This design was run with a modified .lib file in place of the original IHP SG13G2 PDK's. Gate delays, capacitances and power were changed (see the excerpt below), so these are not the results of the original IHP SG13G2. The PDK's .lef, .gds and wire RC files are unchanged.

**src/rtl/ball_motion_if.sv**
```systemverilog
// Control and position bundle between the shot controller and the ball motion engine.
interface ball_motion_if;
    logic       frame_tick;
    logic       shoot;
    logic [7:0] vx0;
    logic [7:0] vy0;
    logic [9:0] ball_x;
    logic [9:0] ball_y;
    logic       in_flight;
    logic       made;
    logic       missed;

    modport master (
        output frame_tick, shoot, vx0, vy0,
        input  ball_x, ball_y, in_flight, made, missed
    );

    modport slave (
        input  frame_tick, shoot, vx0, vy0,
        output ball_x, ball_y, in_flight, made, missed
    );
endinterface

```
**src/rtl/ball_motion.sv**
```systemverilog
// Frame-rate projectile engine: holds the ball, launches on shoot, integrates gravity per frame
// in Q10.4 position / Q8.4 velocity, and reports a made or missed shot.
module ball_motion #(
    parameter int START_X     = 10,
    parameter int START_Y     = 300,
    parameter int GRAVITY     = 4,
    parameter int HOOP_Y      = 150,
    parameter int HOOP_X_MIN  = 540,
    parameter int HOOP_X_MAX  = 580,
    parameter int FLOOR_Y     = 470,
    parameter int X_MAX       = 630,
    parameter int HOLD_FRAMES = 60
) (
    input  logic          clk,
    input  logic          reset_n,
    ball_motion_if.slave  bus
);

    localparam int HW = $clog2(HOLD_FRAMES + 1);

    localparam logic [13:0]        START_X_FP = 14'(START_X * 16);
    localparam logic [13:0]        START_Y_FP = 14'(START_Y * 16);
    localparam logic [13:0]        HOOP_Y_U   = 14'(HOOP_Y * 16);
    localparam logic signed [15:0] HOOP_Y_S   = 16'(HOOP_Y * 16);
    localparam logic [13:0]        FLOOR_Y_U  = 14'(FLOOR_Y * 16);
    localparam logic signed [15:0] FLOOR_Y_S  = 16'(FLOOR_Y * 16);
    localparam logic [13:0]        X_MAX_FP   = 14'(X_MAX * 16);
    localparam logic [HW-1:0]      HOLD_LAST  = HW'(HOLD_FRAMES - 1);

    typedef enum logic [1:0] {
        ST_IDLE   = 2'd0,
        ST_FLIGHT = 2'd1,
        ST_DONE   = 2'd2
    } state_t;

    state_t             state_r,  state_s;
    logic [13:0]        x_fp_r,   x_fp_s;
    logic [13:0]        y_fp_r,   y_fp_s;
    logic [11:0]        vx_r,     vx_s;
    logic signed [11:0] vy_r,     vy_s;
    logic [HW-1:0]      hold_r,   hold_s;
    logic               made_r,   made_s;
    logic               missed_r, missed_s;
    logic               in_flight_r;

    logic signed [15:0] y_sum_s;
    logic [13:0]        x_sum_s;
    logic signed [12:0] vy_grav_s;
    logic signed [11:0] vy_sat_s;
    logic               ceil_s, floor_s, right_s, hit_s;

    // Candidate next position/velocity; y is widened and signed so a ceiling crossing shows as negative
    assign y_sum_s   = $signed({2'b00, y_fp_r}) + $signed({{4{vy_r[11]}}, vy_r});
    assign x_sum_s   = x_fp_r + {2'b00, vx_r};
    assign vy_grav_s = $signed({vy_r[11], vy_r}) + $signed(13'(GRAVITY));
    assign vy_sat_s  = (vy_grav_s > 13'sd2047) ? 12'sd2047 : vy_grav_s[11:0];

    assign ceil_s  = (y_sum_s < 16'sd0);
    assign floor_s = (y_sum_s >= FLOOR_Y_S);
    assign right_s = (x_sum_s >= X_MAX_FP);
    assign hit_s   = (vy_r > 12'sd0) && (y_fp_r < HOOP_Y_U) && (y_sum_s >= HOOP_Y_S) &&
                     (x_sum_s[13:4] >= 10'(HOOP_X_MIN)) && (x_sum_s[13:4] <= 10'(HOOP_X_MAX));

    // Next-state and datapath decode
    always_comb begin
        state_s  = state_r;
        x_fp_s   = x_fp_r;
        y_fp_s   = y_fp_r;
        vx_s     = vx_r;
        vy_s     = vy_r;
        hold_s   = hold_r;
        made_s   = 1'b0;
        missed_s = 1'b0;
        case (state_r)
            ST_IDLE: begin
                x_fp_s = START_X_FP;
                y_fp_s = START_Y_FP;
                hold_s = {HW{1'b0}};
                if (bus.shoot) begin
                    state_s = ST_FLIGHT;
                    vx_s    = {4'b0000, bus.vx0};
                    vy_s    = 12'sd0 - $signed({4'b0000, bus.vy0});
                end else begin
                    state_s = ST_IDLE;
                end
            end
            ST_FLIGHT: begin
                if (bus.frame_tick) begin
                    // Ceiling contact kills the upward speed and skips gravity for that frame
                    if (ceil_s) begin
                        y_fp_s = 14'd0;
                        vy_s   = 12'sd0;
                    end else if (floor_s) begin
                        y_fp_s = FLOOR_Y_U;
                        vy_s   = vy_sat_s;
                    end else begin
                        y_fp_s = y_sum_s[13:0];
                        vy_s   = vy_sat_s;
                    end
                    if (right_s) begin
                        x_fp_s = X_MAX_FP;
                    end else begin
                        x_fp_s = x_sum_s;
                    end
                    if (hit_s) begin
                        made_s  = 1'b1;
                        state_s = ST_DONE;
                    end else if (floor_s || right_s) begin
                        missed_s = 1'b1;
                        state_s  = ST_DONE;
                    end else begin
                        state_s = ST_FLIGHT;
                    end
                end else begin
                    state_s = ST_FLIGHT;
                end
            end
            ST_DONE: begin
                if (bus.frame_tick) begin
                    if (hold_r == HOLD_LAST) begin
                        state_s = ST_IDLE;
                        hold_s  = {HW{1'b0}};
                        x_fp_s  = START_X_FP;
                        y_fp_s  = START_Y_FP;
                    end else begin
                        hold_s = hold_r + HW'(1);
                    end
                end else begin
                    hold_s = hold_r;
                end
            end
            default: begin
                state_s = ST_IDLE;
                x_fp_s  = START_X_FP;
                y_fp_s  = START_Y_FP;
                hold_s  = {HW{1'b0}};
            end
        endcase
    end

    // State and output registers
    always_ff @(posedge clk or negedge reset_n) begin
        if (!reset_n) begin
            state_r     <= ST_IDLE;
            x_fp_r      <= START_X_FP;
            y_fp_r      <= START_Y_FP;
            vx_r        <= 12'd0;
            vy_r        <= 12'sd0;
            hold_r      <= {HW{1'b0}};
            made_r      <= 1'b0;
            missed_r    <= 1'b0;
            in_flight_r <= 1'b0;
        end else begin
            state_r     <= state_s;
            x_fp_r      <= x_fp_s;
            y_fp_r      <= y_fp_s;
            vx_r        <= vx_s;
            vy_r        <= vy_s;
            hold_r      <= hold_s;
            made_r      <= made_s;
            missed_r    <= missed_s;
            in_flight_r <= (state_s == ST_FLIGHT);
        end
    end

    assign bus.ball_x    = x_fp_r[13:4];
    assign bus.ball_y    = y_fp_r[13:4];
    assign bus.in_flight = in_flight_r;
    assign bus.made      = made_r;
    assign bus.missed    = missed_r;

endmodule

```
**src/flat_wrapper.sv**
```systemverilog
// flat-port wrapper written by rule: the top's interface ports become plain ports
module ball_motion_flat 
#(
    parameter int START_X     = 10,
    parameter int START_Y     = 300,
    parameter int GRAVITY     = 4,
    parameter int HOOP_Y      = 150,
    parameter int HOOP_X_MIN  = 540,
    parameter int HOOP_X_MAX  = 580,
    parameter int FLOOR_Y     = 470,
    parameter int X_MAX       = 630,
    parameter int HOLD_FRAMES = 60
)
  (clk, reset_n, bus_frame_tick, bus_shoot, bus_vx0, bus_vy0, bus_ball_x, bus_ball_y, bus_in_flight, bus_made, bus_missed);
  ball_motion_if bus_i ();
  input  logic clk;
  input  logic reset_n;
  input wire logic [$bits(bus_i.frame_tick)-1:0] bus_frame_tick;
  input wire logic [$bits(bus_i.shoot)-1:0] bus_shoot;
  input wire logic [$bits(bus_i.vx0)-1:0] bus_vx0;
  input wire logic [$bits(bus_i.vy0)-1:0] bus_vy0;
  output wire logic [$bits(bus_i.ball_x)-1:0] bus_ball_x;
  output wire logic [$bits(bus_i.ball_y)-1:0] bus_ball_y;
  output wire logic [$bits(bus_i.in_flight)-1:0] bus_in_flight;
  output wire logic [$bits(bus_i.made)-1:0] bus_made;
  output wire logic [$bits(bus_i.missed)-1:0] bus_missed;
  assign bus_i.frame_tick = bus_frame_tick;
  assign bus_i.shoot = bus_shoot;
  assign bus_i.vx0 = bus_vx0;
  assign bus_i.vy0 = bus_vy0;
  assign bus_ball_x = bus_i.ball_x;
  assign bus_ball_y = bus_i.ball_y;
  assign bus_in_flight = bus_i.in_flight;
  assign bus_made = bus_i.made;
  assign bus_missed = bus_i.missed;
  ball_motion #(.START_X(START_X), .START_Y(START_Y), .GRAVITY(GRAVITY), .HOOP_Y(HOOP_Y), .HOOP_X_MIN(HOOP_X_MIN), .HOOP_X_MAX(HOOP_X_MAX), .FLOOR_Y(FLOOR_Y), .X_MAX(X_MAX), .HOLD_FRAMES(HOLD_FRAMES)) u_core (.clk(clk), .reset_n(reset_n), .bus(bus_i));
endmodule
```
**config.mk**
```make
export PLATFORM = ihp-sg13g2
export DESIGN_NAME = ball_motion_flat
export DESIGN_NICKNAME = d
export VERILOG_FILES = /design/src/rtl/ball_motion_if.sv /design/src/rtl/ball_motion.sv /design/src/flat_wrapper.sv
export SDC_FILE = /design/constraint.sdc
export NUM_CORES = 1
export LEC_CHECK = 0
export BUFFER_PORTS_ARGS = -buffer_cell sg13g2_buf_1
export CORE_MARGIN = 17
export CORE_UTILIZATION = 30
export DETAILED_ROUTE_END_ITERATION = 10
export HOLD_SLACK_MARGIN = 0.05
export LIB_FILES = /design/modified/sg13g2_stdcell_typ_1p20V_25C.lib
export SLEW_MARGIN = 20
export SYNTH_ARGS = -nofsm -noshare
export SYNTH_HDL_FRONTEND = slang
export SYNTH_SLANG_ARGS = --single-unit
```
**constraint.sdc**
```tcl
create_clock -name clk -period 4.7 [get_ports clk]
set_clock_uncertainty 0.15 [all_clocks]
set_input_delay 0.47 -clock clk [delete_from_list [all_inputs] [get_ports clk]]
set_output_delay 0.47 -clock clk [all_outputs]
set_load 0.01 [all_outputs]
```
**ihp-sg13g2_excerpts/config.mk**
```make
# Excerpt of ihp-sg13g2/config.mk
# A value set with ?= is a default, which the design's own settings replace.
export DONT_USE_CELLS += \
sg13g2_lgcp_1 \
sg13g2_sighold \
sg13g2_slgcp_1 \
sg13g2_dfrbp_2
export MIN_ROUTING_LAYER    ?= Metal2
export MAX_ROUTING_LAYER    ?= Metal5
```
**ihp-sg13g2_excerpts/tech.lef**
```lef
# Excerpt of ihp-sg13g2/lef/sg13g2_tech.lef
LAYER Metal2
  TYPE ROUTING ;
  DIRECTION VERTICAL ;
  PITCH 0.48 ;
  WIDTH 0.20 ;
END Metal2
LAYER Metal3
  TYPE ROUTING ;
  DIRECTION HORIZONTAL ;
  PITCH 0.42 ;
  WIDTH 0.20 ;
END Metal3
LAYER Metal4
  TYPE ROUTING ;
  DIRECTION VERTICAL ;
  PITCH 0.48 ;
  WIDTH 0.20 ;
END Metal4
LAYER Metal5
  TYPE ROUTING ;
  DIRECTION HORIZONTAL ;
  PITCH 0.42 ;
  WIDTH 0.20 ;
END Metal5
# Excerpt of ihp-sg13g2/lef/sg13g2_stdcell.lef
SITE CoreSite
  CLASS CORE ;
  SIZE 0.48 BY 3.78 ;
END CoreSite
```
**ihp-sg13g2_excerpts/setRC.tcl**
```tcl
# Excerpt of ihp-sg13g2/setRC.tcl
# Resistance in kohm and capacitance in pF, per um of wire. Final timing uses extracted values instead.
set_layer_rc -layer Metal2 -resistance 2.53519E-03 -capacitance 1.69121E-04
set_layer_rc -layer Metal3 -resistance 1.54329E-03 -capacitance 1.82832E-04
set_layer_rc -layer Metal4 -resistance 6.31424E-04 -capacitance 1.66454E-04
set_layer_rc -layer Metal5 -resistance 6.84051E-04 -capacitance 8.57431E-05
set_wire_rc -signal -resistance 2.07259E-03 -capacitance 1.73072E-04
set_wire_rc -clock -resistance 2.48603E-03 -capacitance 1.44812E-04
```
**ihp-sg13g2_excerpts/modified/cells.lib**
```liberty
/* modified .lib: these are not the original PDK's values */
/* Excerpt of the modified library that the flow read. Cells: for some kinds of gate, the type with
   the most instances after synthesis of the first run. It also covers part of the worst setup path
   after synthesis of the first run. Delay tables are given for some arcs of that path, cut to the
   rows and columns near its slews and loads. Of an arc's conditions, only those that set its delay
   on the path are kept. The other tables are samples, cut to their first index points. Other cells,
   attributes and tables are omitted. */
/* /design/modified/sg13g2_stdcell_typ_1p20V_25C.lib (modified) */
library (sg13g2_stdcell_typ_1p20V_25C) {
  delay_model : table_lookup;
  capacitive_load_unit (1,pf);
  leakage_power_unit : "1pW";
  time_unit : "1ns";
  voltage_unit : "1V";
  input_threshold_pct_fall : 50;
  input_threshold_pct_rise : 50;
  nom_voltage : 1.2;
  output_threshold_pct_fall : 50;
  output_threshold_pct_rise : 50;
  slew_lower_threshold_pct_fall : 20;
  slew_lower_threshold_pct_rise : 20;
  slew_upper_threshold_pct_fall : 80;
  slew_upper_threshold_pct_rise : 80;
  power_lut_template (POWER_7x7ds1) {
    variable_1 : input_transition_time;
    variable_2 : total_output_net_capacitance;
  }
  lu_table_template (TIMING_DELAY_7x7ds1) {
    variable_1 : input_net_transition;
    variable_2 : total_output_net_capacitance;
  }
  power_lut_template (passive_POWER_7x1ds1) {
    variable_1 : input_transition_time;
  }
  cell (sg13g2_a21oi_1) {
    area : 9.072;
    cell_leakage_power : 64.1071;
    pin (Y) {
      direction : "output";
      function : "!((A1*A2)+B1)";
      max_capacitance : 0.3;
      internal_power () {
        related_pin : "B1";
        rise_power (POWER_7x7ds1) {
          index_1 ("0.0186, 0.0966, 0.174");
          index_2 ("0.001, 0.0234");
          values ( \
            "0.00222683, 0.00267113", \
            "0.0021678, 0.00242401", \
            "0.00232072, 0.002348" \
          );
        }
      }
    }
    pin (A1) {
      direction : "input";
      capacitance : 0.00418935;
      rise_capacitance : 0.00415043;
      fall_capacitance : 0.00422827;
    }
    pin (A2) {
      direction : "input";
      capacitance : 0.00423879;
      rise_capacitance : 0.00430319;
      fall_capacitance : 0.00417439;
    }
    pin (B1) {
      direction : "input";
      capacitance : 0.00400082;
      rise_capacitance : 0.00409883;
      fall_capacitance : 0.00390283;
    }
  }
  cell (sg13g2_a22oi_1) {
    area : 10.8486;
    pin (Y) {
      direction : "output";
      function : "!((A1*A2)+(B1*B2))";
      max_capacitance : 0.3;
      timing () {
        related_pin : "B1";
        timing_sense : negative_unate;
        timing_type : combinational;
        when : "(A1 * !A2)";
        cell_fall (TIMING_DELAY_7x7ds1) {
          index_1 ("0.3294, 0.6408");
          index_2 ("0.001, 0.0234");
          values ( \
            "0.0958358, 0.237919", \
            "0.121432, 0.313649" \
          );
        }
      }
    }
    pin (A1) {
      direction : "input";
      capacitance : 0.00431402;
      rise_capacitance : 0.00428199;
      fall_capacitance : 0.00434604;
    }
    pin (A2) {
      direction : "input";
      capacitance : 0.00430301;
      rise_capacitance : 0.00437441;
      fall_capacitance : 0.00423162;
    }
    pin (B1) {
      direction : "input";
      capacitance : 0.00422264;
      rise_capacitance : 0.00441332;
      fall_capacitance : 0.00403197;
    }
    pin (B2) {
      direction : "input";
      capacitance : 0.00419139;
      rise_capacitance : 0.00427952;
      fall_capacitance : 0.00410328;
    }
  }
  cell (sg13g2_and2_1) {
    area : 9.072;
    cell_leakage_power : 100.455;
    pin (X) {
      direction : "output";
      function : "(A*B)";
      max_capacitance : 0.3;
    }
    pin (A) {
      direction : "input";
      capacitance : 0.00251713;
      rise_capacitance : 0.00251893;
      fall_capacitance : 0.00251533;
    }
    pin (B) {
      direction : "input";
      capacitance : 0.00251076;
      rise_capacitance : 0.0025636;
      fall_capacitance : 0.00245791;
    }
  }
  cell (sg13g2_and4_2) {
    area : 16.3296;
    pin (X) {
      direction : "output";
      function : "(A*B*C*D)";
      max_capacitance : 0.6;
      timing () {
        related_pin : "B";
        timing_sense : positive_unate;
        timing_type : combinational;
        cell_fall (TIMING_DELAY_7x7ds1) {
          index_1 ("0.0186, 0.0966");
          index_2 ("0.001, 0.0468");
          values ( \
            "0.121797, 0.22136", \
            "0.182571, 0.28333" \
          );
        }
      }
    }
    pin (A) {
      direction : "input";
      capacitance : 0.00234993;
      rise_capacitance : 0.0023413;
      fall_capacitance : 0.00235858;
    }
    pin (B) {
      direction : "input";
      capacitance : 0.00246765;
      rise_capacitance : 0.0025064;
      fall_capacitance : 0.00242892;
    }
    pin (C) {
      direction : "input";
      capacitance : 0.00246549;
      rise_capacitance : 0.0025134;
      fall_capacitance : 0.00241757;
    }
    pin (D) {
      direction : "input";
      capacitance : 0.00247213;
      rise_capacitance : 0.00252936;
      fall_capacitance : 0.0024149;
    }
  }
  cell (sg13g2_buf_1) {
    area : 7.2576;
    cell_leakage_power : 79.4282;
    pin (X) {
      direction : "output";
      function : "A";
      max_capacitance : 0.3;
    }
    pin (A) {
      direction : "input";
      capacitance : 0.00319138;
      rise_capacitance : 0.00323275;
      fall_capacitance : 0.00315001;
    }
  }
  cell (sg13g2_buf_4) {
    area : 14.5152;
    pin (X) {
      direction : "output";
      function : "A";
      max_capacitance : 1.2;
      timing () {
        related_pin : "A";
        timing_sense : positive_unate;
        timing_type : combinational;
        cell_rise (TIMING_DELAY_7x7ds1) {
          index_1 ("0.0186, 0.0966, 0.174");
          index_2 ("0.001, 0.0936, 0.156");
          values ( \
            "0.111963, 0.231426, 0.300981", \
            "0.177848, 0.299179, 0.368372", \
            "0.224469, 0.349708, 0.418634" \
          );
        }
      }
    }
    pin (A) {
      direction : "input";
      capacitance : 0.00522003;
      rise_capacitance : 0.00544147;
      fall_capacitance : 0.00499861;
    }
  }
  cell (sg13g2_dfrbpq_1) {
    area : 48.9888;
    cell_leakage_power : 382.887;
    pin (Q) {
      direction : "output";
      function : "IQ";
      max_capacitance : 0.3;
      timing () {
        related_pin : "CLK";
        timing_sense : non_unate;
        timing_type : rising_edge;
        cell_rise (TIMING_DELAY_7x7ds1) {
          index_1 ("0.0186, 0.0966");
          index_2 ("0.0234, 0.039, 0.0648");
          values ( \
            "0.223772, 0.267521, 0.340109", \
            "0.262299, 0.306165, 0.378392" \
          );
        }
      }
    }
    pin (CLK) {
      direction : "input";
      capacitance : 0.00332362;
      rise_capacitance : 0.00356322;
      fall_capacitance : 0.00304408;
      internal_power () {
        rise_power (passive_POWER_7x1ds1) {
          index_1 ("0.0186, 0.0966");
          values ( \
            "0.0112677, 0.0108737" \
          );
        }
      }
    }
    pin (D) {
      direction : "input";
      capacitance : 0.00170354;
      rise_capacitance : 0.00169144;
      fall_capacitance : 0.00171566;
    }
    pin (RESET_B) {
      direction : "input";
      capacitance : 0.00610399;
      rise_capacitance : 0.00611591;
      fall_capacitance : 0.00609406;
    }
    ff (IQ,IQN) {
      clear : "RESET_B'";
      clocked_on : "CLK";
      next_state : "D";
    }
  }
  cell (sg13g2_inv_1) {
    area : 5.4432;
    cell_leakage_power : 23.9412;
    pin (Y) {
      direction : "output";
      function : "!(A)";
      max_capacitance : 0.3;
      timing () {
        related_pin : "A";
        timing_sense : negative_unate;
        timing_type : combinational;
        cell_rise (TIMING_DELAY_7x7ds1) {
          index_1 ("0.0186, 0.0966");
          index_2 ("0.001, 0.0234");
          values ( \
            "0.0176856, 0.0730113", \
            "0.0342567, 0.109546" \
          );
        }
      }
    }
    pin (A) {
      direction : "input";
      capacitance : 0.00361299;
      rise_capacitance : 0.00367819;
      fall_capacitance : 0.00354779;
    }
  }
  cell (sg13g2_mux2_1) {
    area : 18.144;
    cell_leakage_power : 93.6088;
    pin (X) {
      direction : "output";
      function : "(!S*A0)+(S*A1)";
      max_capacitance : 0.3;
      timing () {
        related_pin : "A0";
        timing_sense : positive_unate;
        timing_type : combinational;
        cell_rise (TIMING_DELAY_7x7ds1) {
          index_1 ("0.0186, 0.0966, 0.174");
          index_2 ("0.001, 0.0234");
          values ( \
            "0.118199, 0.223855", \
            "0.171331, 0.277485", \
            "0.207488, 0.314977" \
          );
        }
      }
    }
    pin (A0) {
      direction : "input";
      capacitance : 0.00286397;
      rise_capacitance : 0.0029077;
      fall_capacitance : 0.00282022;
    }
    pin (A1) {
      direction : "input";
      capacitance : 0.00297115;
      rise_capacitance : 0.00301471;
      fall_capacitance : 0.00292759;
    }
    pin (S) {
      direction : "input";
      capacitance : 0.00520182;
      rise_capacitance : 0.00524949;
      fall_capacitance : 0.00515415;
    }
  }
  cell (sg13g2_nand2_1) {
    area : 7.2576;
    cell_leakage_power : 31.6858;
    pin (Y) {
      direction : "output";
      function : "!(A*B)";
      max_capacitance : 0.3;
    }
    pin (A) {
      direction : "input";
      capacitance : 0.00349198;
      rise_capacitance : 0.00354244;
      fall_capacitance : 0.00344151;
    }
    pin (B) {
      direction : "input";
      capacitance : 0.00360353;
      rise_capacitance : 0.0037462;
      fall_capacitance : 0.00346084;
    }
  }
  cell (sg13g2_nand4_1) {
    area : 10.8864;
    pin (Y) {
      direction : "output";
      function : "!(A*B*C*D)";
      max_capacitance : 0.3;
      timing () {
        related_pin : "D";
        timing_sense : negative_unate;
        timing_type : combinational;
        cell_fall (TIMING_DELAY_7x7ds1) {
          index_1 ("0.0186, 0.0966, 0.174");
          index_2 ("0.001, 0.0234");
          values ( \
            "0.111991, 0.352202", \
            "0.146872, 0.39148", \
            "0.170775, 0.423139" \
          );
        }
      }
    }
    pin (A) {
      direction : "input";
      capacitance : 0.00347395;
      rise_capacitance : 0.00351199;
      fall_capacitance : 0.00343589;
    }
    pin (B) {
      direction : "input";
      capacitance : 0.00364251;
      rise_capacitance : 0.00375945;
      fall_capacitance : 0.00352556;
    }
    pin (C) {
      direction : "input";
      capacitance : 0.00366517;
      rise_capacitance : 0.00379749;
      fall_capacitance : 0.00353286;
    }
    pin (D) {
      direction : "input";
      capacitance : 0.0036292;
      rise_capacitance : 0.00377674;
      fall_capacitance : 0.00348168;
    }
  }
  cell (sg13g2_nor2_1) {
    area : 7.2576;
    cell_leakage_power : 53.071;
    pin (Y) {
      direction : "output";
      function : "!(A+B)";
      max_capacitance : 0.3;
    }
    pin (A) {
      direction : "input";
      capacitance : 0.00291905;
      rise_capacitance : 0.00289169;
      fall_capacitance : 0.00294641;
    }
    pin (B) {
      direction : "input";
      capacitance : 0.0028023;
      rise_capacitance : 0.00287306;
      fall_capacitance : 0.00273153;
    }
  }
  cell (sg13g2_nor4_2) {
    area : 21.7728;
    pin (Y) {
      direction : "output";
      function : "!(A+B+C+D)";
      max_capacitance : 0.6;
      timing () {
        related_pin : "B";
        timing_sense : negative_unate;
        timing_type : combinational;
        cell_rise (TIMING_DELAY_7x7ds1) {
          index_1 ("0.0966, 0.174");
          index_2 ("0.001, 0.0468, 0.078");
          values ( \
            "0.200293, 0.62002, 0.901042", \
            "0.225392, 0.652296, 0.933912" \
          );
        }
      }
    }
    pin (A) {
      direction : "input";
      capacitance : 0.00552852;
      rise_capacitance : 0.00546466;
      fall_capacitance : 0.00559238;
    }
    pin (B) {
      direction : "input";
      capacitance : 0.00548847;
      rise_capacitance : 0.00547182;
      fall_capacitance : 0.00550512;
    }
    pin (C) {
      direction : "input";
      capacitance : 0.00544518;
      rise_capacitance : 0.00547214;
      fall_capacitance : 0.00541821;
    }
    pin (D) {
      direction : "input";
      capacitance : 0.00531261;
      rise_capacitance : 0.00548993;
      fall_capacitance : 0.00513529;
    }
  }
  cell (sg13g2_o21ai_1) {
    area : 9.072;
    cell_leakage_power : 58.2544;
    pin (Y) {
      direction : "output";
      function : "!((A1+A2)*B1)";
      max_capacitance : 0.3;
      timing () {
        related_pin : "B1";
        timing_sense : negative_unate;
        timing_type : combinational;
        when : "(!A1 * A2)";
        cell_rise (TIMING_DELAY_7x7ds1) {
          index_1 ("0.0966, 0.174");
          index_2 ("0.001, 0.0234");
          values ( \
            "0.0554911, 0.163454", \
            "0.0693887, 0.20363" \
          );
        }
      }
      internal_power () {
        related_pin : "B1";
        rise_power (POWER_7x7ds1) {
          index_1 ("0.0186, 0.0966");
          index_2 ("0.001, 0.0234");
          values ( \
            "0.00214041, 0.00278949", \
            "0.00194658, 0.00249118" \
          );
        }
      }
    }
    pin (A1) {
      direction : "input";
      capacitance : 0.0047876;
      rise_capacitance : 0.00491914;
      fall_capacitance : 0.00465607;
    }
    pin (A2) {
      direction : "input";
      capacitance : 0.00474365;
      rise_capacitance : 0.00500911;
      fall_capacitance : 0.0044782;
    }
    pin (B1) {
      direction : "input";
      capacitance : 0.00455767;
      rise_capacitance : 0.00468546;
      fall_capacitance : 0.00442989;
    }
  }
  cell (sg13g2_or2_1) {
    area : 9.072;
    cell_leakage_power : 63.1923;
    pin (X) {
      direction : "output";
      function : "(A+B)";
      max_capacitance : 0.3;
      timing () {
        related_pin : "B";
        timing_sense : positive_unate;
        timing_type : combinational;
        cell_rise (TIMING_DELAY_7x7ds1) {
          index_1 ("0.174, 0.3294");
          index_2 ("0.001, 0.0234");
          values ( \
            "0.104559, 0.169709", \
            "0.133299, 0.201815" \
          );
        }
      }
    }
    pin (A) {
      direction : "input";
      capacitance : 0.00266625;
      rise_capacitance : 0.00265604;
      fall_capacitance : 0.00267645;
    }
    pin (B) {
      direction : "input";
      capacitance : 0.00248089;
      rise_capacitance : 0.00253688;
      fall_capacitance : 0.00242489;
    }
  }
  cell (sg13g2_tielo) {
    area : 7.2576;
    cell_leakage_power : 35.2873;
    pin (L_LO) {
      direction : "output";
      function : "0";
    }
  }
  cell (sg13g2_xnor2_1) {
    area : 14.5152;
    cell_leakage_power : 74.0115;
    pin (Y) {
      direction : "output";
      function : "!(A^B)";
      max_capacitance : 0.3;
      timing () {
        related_pin : "A";
        timing_sense : non_unate;
        timing_type : combinational;
        cell_rise (TIMING_DELAY_7x7ds1) {
          index_1 ("0.0186, 0.0966, 0.174");
          index_2 ("0.001, 0.0234");
          values ( \
            "0.0527642, 0.180823", \
            "0.0794797, 0.212026", \
            "0.0960758, 0.238976" \
          );
        }
      }
    }
    pin (A) {
      direction : "input";
      capacitance : 0.00635262;
      rise_capacitance : 0.00639013;
      fall_capacitance : 0.00631512;
    }
    pin (B) {
      direction : "input";
      capacitance : 0.00574979;
      rise_capacitance : 0.00577386;
      fall_capacitance : 0.00572572;
    }
  }
}
```
The following results are with the modified .lib, not the original.
Word level (Yosys, flattened, before mapping)
Cells that the tools add are included.
Word-level totals
  register bits after elaboration: 59
  input bits: 20
  output and inout bits: 23
  word-level logic and storage cells: 76
Cells by class
  add/subtract/negate cells: 5
  order comparisons: 9
  equal/unequal tests: 8
  multiplexer cells: 33
  bitwise logic cells: 1
  reductions and logical operators: 11
Operators with widths (number)
  two-way mux 14 bit: 9
  case mux 14 bit (2 select lines): 2
  two-way mux 12 bit: 4
  case mux 12 bit (2 select lines): 1
  adder 15 x 12 -> 16 bit: 1
  greater-or-equal comparator 16 x 13 -> 1 bit, second input constant: 1
  greater-or-equal comparator 16 x 14 -> 1 bit, second input constant: 1
  < comparator 16 x 1 -> 1 bit, second input constant: 1
  adder 14 x 8 -> 14 bit: 1
  greater-or-equal comparator 14 bit, second input constant: 1
  < comparator 14 x 12 -> 1 bit, second input constant: 1
  adder 12 x 4 -> 13 bit, second input constant: 1
  greater-than comparator 13 x 12 -> 1 bit, second input constant: 1
  greater-than comparator 12 x 1 -> 1 bit, second input constant: 1
  two-way mux 6 bit: 2
  case mux 6 bit (2 select lines): 1
  greater-or-equal comparator 10 bit, second input constant: 1
  less-or-equal comparator 10 bit, second input constant: 1
  two-way mux 2 bit: 5
  subtractor 1 x 8 -> 9 bit, first input constant: 1
  two-way mux 1 bit: 8
  adder 6 x 1 -> 6 bit, second input constant: 1
  equality test 6 bit, second input constant: 1
  != test 2 bit, second input constant: 3
  other kinds (11): 17

Longest topological paths before layout
Gate-level depths: netlist of the first run.
  depth in word-level cells: 9
  depth in mapped cells: 14
  mapped depth without buffers: 11

Worst setup path before layout of the first run
Ideal clock, no wire load.
  kind: register -> register
  from: register u_core.vy_r[0]
  to: register u_core.y_fp_r[0]
  library setup time: 0.133 ns
  arrival: 2.665 ns
  data required time: 4.417 ns
  setup slack: 1.752 ns
  cell stages (with the launch flop): 14
  path buffers: 2
  period minus slack after synthesis: 2.948 ns
  cells stage by stage: dfrbpq_1 -> and3_1 -> o21ai_1 -> o21ai_1 -> a22oi_1 -> buf_4 -> and4_2 -> nor4_2 -> or2_1 -> nor4_2 -> nor4_2 -> buf_4 -> nand4_1 -> o21ai_1
On the way
  cells in the longest elaborated chain, start to end: 6
  elaborated cells on any way between the ends: 7
  classes of those cells: add/sub: 1; order compare: 2; mux: 4
RTL lines
  start, declared: RTL line ball_motion.sv:40  | logic signed [11:0] vy_r, vy_s;
  start signal, assigned: RTL line ball_motion.sv:158  | vy_r <= vy_s;
  adder 15 x 12 -> 16 bit (*): RTL line ball_motion.sv:53  | assign y_sum_s = $signed({2'b00, y_fp_r}) + $signed({{4{vy_r[11]}}, vy_r});
  greater-or-equal comparator 16 x 14 -> 1 bit: RTL line ball_motion.sv:59  | assign floor_s = (y_sum_s >= FLOOR_Y_S);
  two-way mux 14 bit: RTL line ball_motion.sv:93  | end else if (floor_s) begin
  two-way mux 14 bit (*): RTL line ball_motion.sv:90  | if (ceil_s) begin
  two-way mux 14 bit (*): RTL line ball_motion.sv:88  | if (bus.frame_tick) begin
  case mux 14 bit (2 select lines) (*): RTL line ball_motion.sv:74  | case (state_r)
  end signal, assigned: RTL line ball_motion.sv:156  | y_fp_r <= y_fp_s;
  end, declared: RTL line ball_motion.sv:38  | logic [13:0] y_fp_r, y_fp_s;
Mark *: on every way between the ends. The rest lies on a longest branch, timed or not. The select of a mux whose other input is x is not followed.
A chain may end at the register's enable or synchronous reset.

Final worst setup path of the first run
  from: register u_core.vy_r[4]
  to: register u_core.y_fp_r[3]
The elaborated chain is that of the path after synthesis.

Use of the excerpt's cells after synthesis of the first run
Cells by type
  o21ai_1: number 79, area 716.7 um^2
  nand2_1: number 59, area 428.2 um^2
  dfrbpq_1: number 57, area 2792.4 um^2
  a21oi_1: number 55, area 499.0 um^2
  nor2_1: number 55, area 399.2 um^2
  inv_1: number 39, area 212.3 um^2
  buf_1: number 34, area 246.8 um^2
  xnor2_1: number 19, area 275.8 um^2
  a22oi_1: number 14, area 151.9 um^2
  buf_4: number 11, area 159.7 um^2
  or2_1: number 11, area 99.8 um^2
  nand4_1: number 10, area 108.9 um^2
  and2_1: number 9, area 81.6 um^2
  mux2_1: number 8, area 145.2 um^2
  nor4_2: number 4, area 87.1 um^2
  and4_2: number 2, area 32.7 um^2
  tielo: number 1, area 7.3 um^2
  other types (21): number 155, area 1787.2 um^2
  total: number 622, area 8231.4 um^2

Cell delays on the worst setup path before layout of the first run
Ideal clock, no wire load.
Start of the path
  kind: register -> register
  clock arrival at the launching flip-flop: 0.0000 ns
Arcs
  dfrbpq_1: timing arc CLK to Q, edges rise to rise, input slew 0.0000 ns, fanout 7, output load 0.0246 pF, arc delay 0.2179 ns
  and3_1: timing arc B to X, edges rise to rise, input slew 0.1089 ns, fanout 1, output load 0.0050 pF, arc delay 0.2206 ns
  o21ai_1: timing arc A2 to Y, edges rise to fall, input slew 0.0615 ns, fanout 4, output load 0.0189 pF, arc delay 0.1474 ns
  o21ai_1: timing arc A2 to Y, edges fall to rise, input slew 0.1447 ns, fanout 6, output load 0.0273 pF, arc delay 0.3334 ns
  a22oi_1: timing arc B1 to Y, edges rise to fall, input slew 0.3364 ns, fanout 1, output load 0.0050 pF, arc delay 0.1220 ns
  buf_4: timing arc A to X, edges fall to fall, input slew 0.0928 ns, fanout 7, output load 0.0258 pF, arc delay 0.1824 ns
  and4_2: timing arc B to X, edges fall to fall, input slew 0.0578 ns, fanout 1, output load 0.0056 pF, arc delay 0.1624 ns
  nor4_2: timing arc A to Y, edges fall to rise, input slew 0.0457 ns, fanout 4, output load 0.0125 pF, arc delay 0.2872 ns
  or2_1: timing arc B to X, edges rise to rise, input slew 0.2673 ns, fanout 1, output load 0.0055 pF, arc delay 0.1352 ns
  nor4_2: timing arc A to Y, edges rise to fall, input slew 0.0402 ns, fanout 4, output load 0.0168 pF, arc delay 0.0879 ns
  nor4_2: timing arc B to Y, edges fall to rise, input slew 0.1234 ns, fanout 1, output load 0.0054 pF, arc delay 0.2499 ns
  buf_4: timing arc A to X, edges rise to rise, input slew 0.1731 ns, fanout 9, output load 0.0358 pF, arc delay 0.2710 ns
  nand4_1: timing arc D to Y, edges rise to fall, input slew 0.0916 ns, fanout 1, output load 0.0044 pF, arc delay 0.1820 ns
  o21ai_1: timing arc B1 to Y, edges fall to rise, input slew 0.1332 ns, fanout 1, output load 0.0017 pF, arc delay 0.0658 ns
End of the path
  arrival: 2.6651 ns
  data required time: 4.4170 ns
  setup slack: 1.7519 ns

The following results are with the modified .lib, not the original.
==> results.yml, run 1 <==
timing:
  tns_ns: 0
  worst_pin_slew_ns: 0.524
  slew_viol_final: 0
  setup_viol: 0
  finalHoldViolations: 0
  min_period_ns: 3.49
  timing.slew.headroom_pct: 79.1
  period_share_pct: 74.3
  fmax_ghz: 0.286
  rsz0062_at_grt: "false"
  drv_fanout: 1
floorplanning:
  rows: 43
  die_w_um: 200
  ios: 43
  core_area_um2: 26800
  initial_utilization_pct: 30.7
  dieArea_um2: 39900
  tap_cells: 0
  die_h_um: 200
yosys:
  ys_seq_area_share_pct: 33.9
  avgSynthCellArea_um2: 13.2
  syn_area_um2: 8230
  synth_top_cell_area_share_pct: 33.9
  netlist-cell-type-count: 38
  ys.flop_type: "dfrbpq_1"
  syn_inst: 622
  ys_seq_elements: 57
  synthTopCellsByArea: "dfrbpq_1 (34%), o21ai_1 (8.7%), a21oi_1 (6.1%), nand2_1 (5.2%), nor2_1 (4.8%)"
  syn_nets: 642
  synth.largest_area_cell: "dfrbpq_1"
  ys_warn_count: 1
cells_and_area:
  drive_gt1_share_pct: 5.47
  mostFrequentLayoutCells: "o21ai_1 (79), buf_1 (78), nand2_1 (59), dfrbpq_1 (57)"
  syn_to_final_growth_pct: 11.3
  nets: 692
  diodes: 0
  layout_commonest_cell: "o21ai_1"
  fin_cells: 677
placed_design:
  gp_congestion: 0.473
  portBuffers: 41
  place_hpwl_um: 12600
  dp_cells: 645
clock_tree:
  cts_tree: "built"
  clockBufferDepth: 2
  hold_buffers: 8
  cts_buffers: 17
  htree_levels: 4
  clk_pin_slew_ns: 0.06
  clock_latency_ns: 0.59
  root_buffer: "buf_8"
  clock-sinks: 57
  cts_resized: 0
  cts_setup_buffers: 0
drt:
  firstDrtPassIters: 4
  vias: 4281
  remaining_drc_errors: 0
  ant_nets: 0
  wirelength_um: 16300
  drt_first_iter_violations: 239
  wl_per_cell_um: 24.1
  viasPerCell: 6.32
pwr:
  net-switching-power_mw: 1.41
  swShare_pct: 41.4
  p_per_area_nw_per_um2: 371
  p_int_mw: 1.99
  leakagePower_nw: 699
  vdd_drop_max_uv: 8720
  p_seq_share_pct: 32.3
  p_clk_share_pct: 21.3
  comb_power_share_pct: 46.4
setup_path:
  cp.arrival_ns: 3.80
  worstSetupPathType: "reg -> reg"
  required_ns: 5.00
  start_kind: "flip-flop"
  worst_setup_path_end_kind: "flip-flop"
  crit_fanout: 8
flow_run:
  maxCapViolCount: 0
run_status:
  violations: "fanout limit"
  status: "finished with violations"
global_routing:
  grt_pass1_vias: 4380
  grt_start_max_net_pins: 17
  grt_overflow_total: 0
  grt_pass1_wl_um: 26800
  track_usage_pct: 5.78
  antenna_found_initial: 0
worst_hold_path:
  holdCritPathClass: "in -> reg"
[power groups by stage]
stage / sequential (mW) / clock (mW) / combinational, mW
after global routing: 1.12 / 0.762 / 1.77
after detailed placement: 1.11 / 0 / 1.56
final: 1.10 / 0.723 / 1.58
after floorplan: 1.04 / 0 / 1.38
after CTS: 1.10 / 0.733 / 1.57
after global placement: 1.11 / 0 / 1.55
[through the flow]
stage | util (%) | cell area (µm²) | worst slack, ns | total power, mW | hold WS (ns)
final | 34.1 | 9160 | 1.21 | 3.40 | 0.0943
after global routing | 34.1 | 9160 | 0.870 | 3.66 | 0.0985
after CTS | 34.1 | 9160 | 1.21 | 3.41 | 0.0549
after detailed placement | 30.7 | 8240 | 1.24 | 2.67 | 0.185
after global placement | 30.7 | 8240 | 1.35 | 2.66 | 0.180
after floorplan | - | 8230 | 1.75 | 2.42 | 0.161
[per-layer routing]
layer   vias to the layer above  wire length [µm]  track usage, %
Metal1                     2281                 -               -
Metal2                     1941              8620            14.3
Metal3                       59              7370            9.32
Metal4                        0               329          0.0224
Metal5                        -                 0               0
[kinds of logic (layout without fill, tap and decap cells)]
group           after synthesis  after routing  share of synthesized area (%)
buf+inv                      96            151                           9.50
xor+xnor                     33             33                           5.82
mux                           8              8                           1.76
simple gates                247            247                           27.0
other cells                   1              1                         0.0882
compound gates              180            180                           21.9
flops                        57             57                           33.9
[worst paths after layout]
| kind | end | from | cells past startpoint | slack (ns) |
|---|---|---|---|---|
| min | u_core.bus.in_flight | bus_shoot | 5 | 0.09 |
| max reg2reg | u_core.y_fp_r[3] | u_core.vy_r[4] | 14 | 1.21 |
| min in group asynchronous | u_core.vy_r[1] | reset_n | 1 | 0.30 |
| max | u_core.y_fp_r[3] | u_core.vy_r[4] | 14 | 1.21 |
| min reg2reg | u_core.x_fp_r[1] | u_core.x_fp_r[1] | 2 | 0.20 |
| max in group asynchronous | u_core.vx_r[7] | reset_n | 4 | 2.93 |
[critical path, cell delays in order, from the launching register on]
cell and delay [ns]:
dfrbpq_1 0.24, buf_1 0.32, and3_1 0.29, o21ai_1 0.10
a221oi_1 0.19, a21oi_2 0.07, buf_1 0.23, and4_2 0.24
nor4_2 0.32, or2_1 0.14, nor4_2 0.10, nor4_2 0.33
buf_1 0.39, a21oi_1 0.12, o21ai_1 0.12
[synth_stat cells (14+ instances only)]
master and number:
o21ai_1 79, nand2_1 59, dfrbpq_1 57, a21oi_1 55
nor2_1 55, inv_1 39, buf_1 34, nor3_1 27
xnor2_1 19, a21o_1 18, nor2b_1 15, a22oi_1 14
xor2_1 14
[flip-flops by register name, summed over array words and instances, names as in the netlist]
name                  flops
u_core.state_r            1
u_core.y_fp_r            13
u_core.x_fp_r            14
u_core.bus.in_flight      1
u_core.vx_r               8
u_core.bus.made           1
u_core.hold_r             6
u_core.bus.missed         1
u_core.vy_r              12
[cell type report]
type / instances / area, µm²
inverter: 41 / 227
fill: 1805 / 17700
timing repair buffer: 86 / 697
clock buffer: 17 / 749
clock inverter: 7 / 38.1
sequential: 57 / 2790
multi-input combinational: 468 / 4650
tie: 1 / 7.26
Power figures use the tool's default switching activity.
==> inputs of run 2 (changes only) <==
==> constraint.sdc (replaced) <==
create_clock -name clk -period 3.25 [get_ports clk]
set_clock_uncertainty 0.15 [all_clocks]
set_input_delay 0.325 -clock clk [delete_from_list [all_inputs] [get_ports clk]]
set_output_delay 0.325 -clock clk [all_outputs]
set_load 0.01 [all_outputs]
The following results are with the modified .lib, not the original.
==> results.yml, run 2 (same netlist as run 1, synthesis figures left out) <==
cells_and_area:
  drive_gt1_share_pct: 6.52
  diodes: 0
  n_fill_cell: 1793
  top_register: "u_core.x_fp_r"
  largest_reg_flops: 14
  reg.largest.list: "u_core.x_fp_r (14), u_core.y_fp_r (13), u_core.vy_r (12)"
  final_util_pct: 35.4
  mostFrequentLayoutCells: "buf_1 (94), o21ai_1 (79), nand2_1 (59), dfrbpq_1 (56), a21oi_1 (55)"
  layout_commonest_cell: "buf_1"
  nets: 721
  final_area_um2: 9490
  syn_to_final_growth_pct: 15.3
  fin_cells: 706
global_routing:
  antenna_found_initial: 0
  track_usage_pct: 5.82
  grt_overflow_total: 0
  grt_pass1_vias: 4291
  grt_pass1_wl_um: 27000
  grt_start_max_net_pins: 17
drt:
  vias: 4442
  wirelength_metal2_um: 8980
  wl_per_cell_um: 23.8
  viasPerCell: 6.29
  drt_first_iter_violations: 251
  wl_metal3_um: 7500
  ant_nets: 0
  dr_wl_metal4_um: 332
  wirelength_um: 16800
  remaining_drc_errors: 0
  firstDrtPassIters: 4
clock_tree:
  cts_tree: "built"
  root_buffer: "buf_8"
  clk_pin_slew_ns: 0.06
  cts_buffers: 17
  htree_levels: 4
  clock-sinks: 57
  clockBufferDepth: 2
  clock_latency_ns: 0.60
pwr:
  leakagePower_nw: 690
  vdd_drop_max_uv: 12800
  p_per_area_nw_per_um2: 533
floorplanning:
  dieArea_um2: 39900
  die_h_um: 200
  core_area_um2: 26800
  initial_utilization_pct: 30.7
  rows: 43
  tap_cells: 0
  ios: 43
  die_w_um: 200
worst_hold_path:
  holdCritPathClass: "in -> async"
run_status:
  violations: "fanout limit"
  status: "finished with violations"
setup_path:
  path_cells: "and3_1 > o21ai_1 > o21ai_1 > a22oi_1 > a221oi_1 > or2_2 > a22oi_1 > nor4_2 > nor3_2 > buf_1 > a21o_1 > o21ai_1"
  critPathTopFamily: "compound AO/OA/AOI/OAI gates"
  worstSetupPathType: "reg -> reg"
  r2r_setup_slack_ns: 0.24
  slowest_delay_ns: 0.40
  worst_setup_path_end_kind: "flip-flop"
  required_ns: 3.54
  r2r_cells: 12
  slowest_stage: "nor4_2"
  start_kind: "flip-flop"
  r2r-start: "u_core.vy_r[0]"
  crit_buf_inv: 1
  reg2reg_to: "u_core.y_fp_r[7]"
  crit_fanout: 6
  cpMostUsedCell: "o21ai_1"
  cp.arrival_ns: 3.30
timing:
  drv_fanout: 1
  worst_pin_slew_ns: 0.542
  slew_viol_final: 0
  finalHoldViolations: 0
  min_period_ns: 3.01
  setup_viol: 0
  period_share_pct: 92.7
  fmax_ghz: 0.332
  timing.slew.headroom_pct: 78.4
placed_design:
  dp_cells: 658
  placed_area_um2: 8370
  portBuffers: 41
  gp_congestion: 0.475
  place_hpwl_um: 12800
flow_run:
  maxCapViolCount: 0
==> run 2: cell types whose count changed in the layout (fill, tap and decap cells not counted), sizes merged <==
cell	delta
dlygate4sd3	+8
buf	+21
==> run 2: cell type report <==
| class | instances | area [µm²] | area share, % |
|---|---|---|---|
| clock buffers | 17 | 749 | 7.90 |
| flip-flops and latches | 57 | 2790 | 29.5 |
| inverters | 41 | 227 | 2.39 |
| clock inverters | 7 | 38.1 | 0.402 |
| repair buffers | 115 | 1010 | 10.6 |
| multi-input cells | 468 | 4660 | 49.1 |
| tie cells | 1 | 7.26 | 0.0765 |
==> run 2: per-stage QoR <==
| step | worst slack (ns) | power [mW] | hold WS (ns) | setup TNS [ns] |
|---|---|---|---|---|
| final | 0.238 | 5.05 | 0.0508 | 0 |
| after global routing | -0.0311 | 5.42 | 0.0740 | -0.0639 |
| after CTS | 0.0179 | 5.02 | 0.0524 | 0 |
| after detailed placement | 0.102 | 3.94 | 0.194 | 0 |
| after global placement | 0.225 | 3.93 | 0.187 | 0 |
| after floorplan | 0.302 | 3.50 | 0.161 | 0 |
==> run 2: power by group <==
group	internal (mW)	switching, mW
Combinational	0.908	1.49
Sequential	1.35	0.251
Clock	0.692	0.358
Total	2.95	2.10
==> run 2: per-layer routing <==
metal   track usage (%)  share of wire [%]  vias to the layer above
Metal5                0              0.071                        -
Metal4                0                2.0                        2
Metal3             9.24                 45                       77
Metal2             14.6                 53                     2022
Metal1                -                  -                     2341
==> run 2: how the worst max path moves through the flow <==
| stage | start | to | slack (ns) | depth (start not counted) |
|---|---|---|---|---|
| finish | u_core.vy_r[0] | u_core.y_fp_r[7] | 0.24 | 12 |
| CTS | u_core.y_fp_r[2] | u_core.y_fp_r[1] | 0.02 | 12 |
| detailed placement | u_core.vy_r[0] | u_core.y_fp_r[1] | 0.10 | 12 |
| floorplan | u_core.vy_r[0] | u_core.y_fp_r[0] | 0.30 | 13 |
| global route | u_core.y_fp_r[1] | u_core.y_fp_r[0] | -0.03 | 13 |
| global placement | u_core.y_fp_r[2] | u_core.y_fp_r[3] | 0.23 | 12 |
==> run 2: timing repair <==
| action | 4_1_cts | 5_1_grt |
|---|---|---|
| hold endpoints to repair | 16 | 0 |
| hold buffers | 16 | 0 |
| setup endpoints to repair | 0 | 12 |
| setup buffers | 0 | 8 |
| gates resized for setup | 0 | 4 |
==> inputs of run 3 (changes only) <==
--- a/config.mk
+++ b/config.mk
@@ -7,7 +7,7 @@
 export LEC_CHECK = 0
 export BUFFER_PORTS_ARGS = -buffer_cell sg13g2_buf_1
 export CORE_MARGIN = 17
-export CORE_UTILIZATION = 30
+export CORE_UTILIZATION = 40
 export DETAILED_ROUTE_END_ITERATION = 10
 export HOLD_SLACK_MARGIN = 0.05
 export LIB_FILES = /design/modified/sg13g2_stdcell_typ_1p20V_25C.lib
The following results are with the modified .lib, not the original.
==> results.yml, run 3 (same netlist as run 1, synthesis figures left out) <==
run_status:
  status: "finished with violations"
  violations: "fanout limit"
cells_and_area:
  reg.largest.list: "u_core.x_fp_r (14), u_core.y_fp_r (13), u_core.vy_r (12)"
  nets: 727
  drive_gt1_share_pct: 6.18
  layout_commonest_cell: "buf_1"
  largest_reg_flops: 14
  syn_to_final_growth_pct: 15.5
  final_area_um2: 9510
  diodes: 0
  fin_cells: 712
  n_fill_cell: 1206
  mostFrequentLayoutCells: "buf_1 (100), o21ai_1 (79), nand2_1 (59), dfrbpq_1 (56)"
  top_register: "u_core.x_fp_r"
  final_util_pct: 47.5
floorplanning:
  core_area_um2: 20000
  rows: 37
  die_h_um: 177
  ios: 43
  initial_utilization_pct: 41.1
  tap_cells: 0
  dieArea_um2: 31500
  die_w_um: 177
setup_path:
  start_kind: "flip-flop"
  cp.arrival_ns: 3.37
  worst_setup_path_end_kind: "flip-flop"
  r2r_cells: 13
  worstSetupPathType: "reg -> reg"
  required_ns: 3.55
  crit_fanout: 8
  r2r_setup_slack_ns: 0.18
global_routing:
  grt_busiest_layer: "Metal2"
  grt_pass1_wl_um: 26600
  grtUsagemetal4_pct: 0.143
  grt_pass1_vias: 4363
  grt_overflow_total: 0
  use_metal3_pct: 11.4
  use_metal2_pct: 18.0
  grt_start_max_net_pins: 17
  antenna_found_initial: 0
  track_usage_pct: 7.21
pwr:
  comb_power_share_pct: 47.7
  vdd_drop_max_uv: 13700
  p_seq_share_pct: 31.7
  p_int_mw: 2.94
  p_clk_share_pct: 20.6
  finalPower_mw: 5.07
  p_per_area_nw_per_um2: 533
  leakagePower_nw: 434
  net-switching-power_mw: 2.13
  swShare_pct: 41.9
clock_tree:
  clock_latency_ns: 0.60
  cts_buffers: 17
  htree_levels: 4
  clk_pin_slew_ns: 0.06
  clockBufferDepth: 2
  root_buffer: "buf_8"
  cts_tree: "built"
  clock-sinks: 57
flow_run:
  maxCapViolCount: 0
timing:
  min_period_ns: 3.07
  fmax_ghz: 0.326
  period_share_pct: 94.5
  worst_pin_slew_ns: 0.630
  timing.slew.headroom_pct: 74.9
  drv_fanout: 1
  worst_slack_ns: 0.180
  whs_ns: 0.0658
  tns_ns: 0
  slew_viol_final: 0
  setup_viol: 0
  finalHoldViolations: 0
drt:
  wl_per_cell_um: 23.4
  viasPerCell: 6.43
  firstDrtPassIters: 5
  remaining_drc_errors: 0
  wirelength_um: 16600
  drt_first_iter_violations: 298
  vias: 4581
  ant_nets: 0
placed_design:
  placed_area_um2: 8330
  place_hpwl_um: 12600
  dp_cells: 656
  gp_congestion: 0.477
  portBuffers: 41
  dp_slack_ns: 0.0847
worst_hold_path:
  holdCritPathClass: "in -> async"
[run 3: power by group through the flow]
stage | Clock, mW | Sequential, mW | Combinational (mW)
finish | 1.04 | 1.61 | 2.42
global route | 1.09 | 1.64 | 2.68
CTS | 1.06 | 1.61 | 2.31
detailed placement | 0 | 1.62 | 2.29
global placement | 0 | 1.61 | 2.23
floorplan | 0 | 1.50 | 1.99
[run 3: cell type report]
type	count	area (µm²)	area share [%]
Clock buffer	17	749	7.88
Clock inverter	7	38.1	0.401
Inverter	41	227	2.39
Multi-Input combinational cell	468	4660	49.0
Sequential cell	57	2790	29.4
Tie cell	1	7.26	0.0764
Timing Repair Buffer	121	1030	10.9
[run 3: path summary, 6_finish.rpt]
path / startpoint / end
worst max-delay path: u_core.y_fp_r[2] / u_core.y_fp_r[3]
worst max register to register: u_core.y_fp_r[2] / u_core.y_fp_r[3]
worst min-delay path: reset_n / u_core.vy_r[11]
max in group asynchronous: reset_n / u_core.y_fp_r[0]
min in group clk: bus_vy0[3] / u_core.vy_r[4]
worst min register to register: u_core.x_fp_r[1] / u_core.x_fp_r[1]
[run 3: worst max-delay path, stage by stage (launching register included)]
cell and delay [ns]:
dfrbpq_1 0.27, nor2_1 0.12, nand2b_1 0.17, o21ai_1 0.28, a22oi_1 0.22, buf_1 0.20, a21oi_1 0.10, xnor2_1 0.17
nor3_2 0.21, nor4_2 0.20, nor4_2 0.28, buf_2 0.34, a21oi_1 0.10, o21ai_1 0.10
[run 3: metal layers]
metal	wire, µm	vias to the layer above
Metal5	0	-
Metal4	630	0
Metal1	-	2352
Metal3	7420	146
Metal2	8600	2083
[run 3: timing repair]
item,in CTS,in global routing
setup buffers,0,16
gates resized for setup,0,3
setup endpoints to repair,0,12
hold endpoints to repair,16,0
hold buffers,16,0
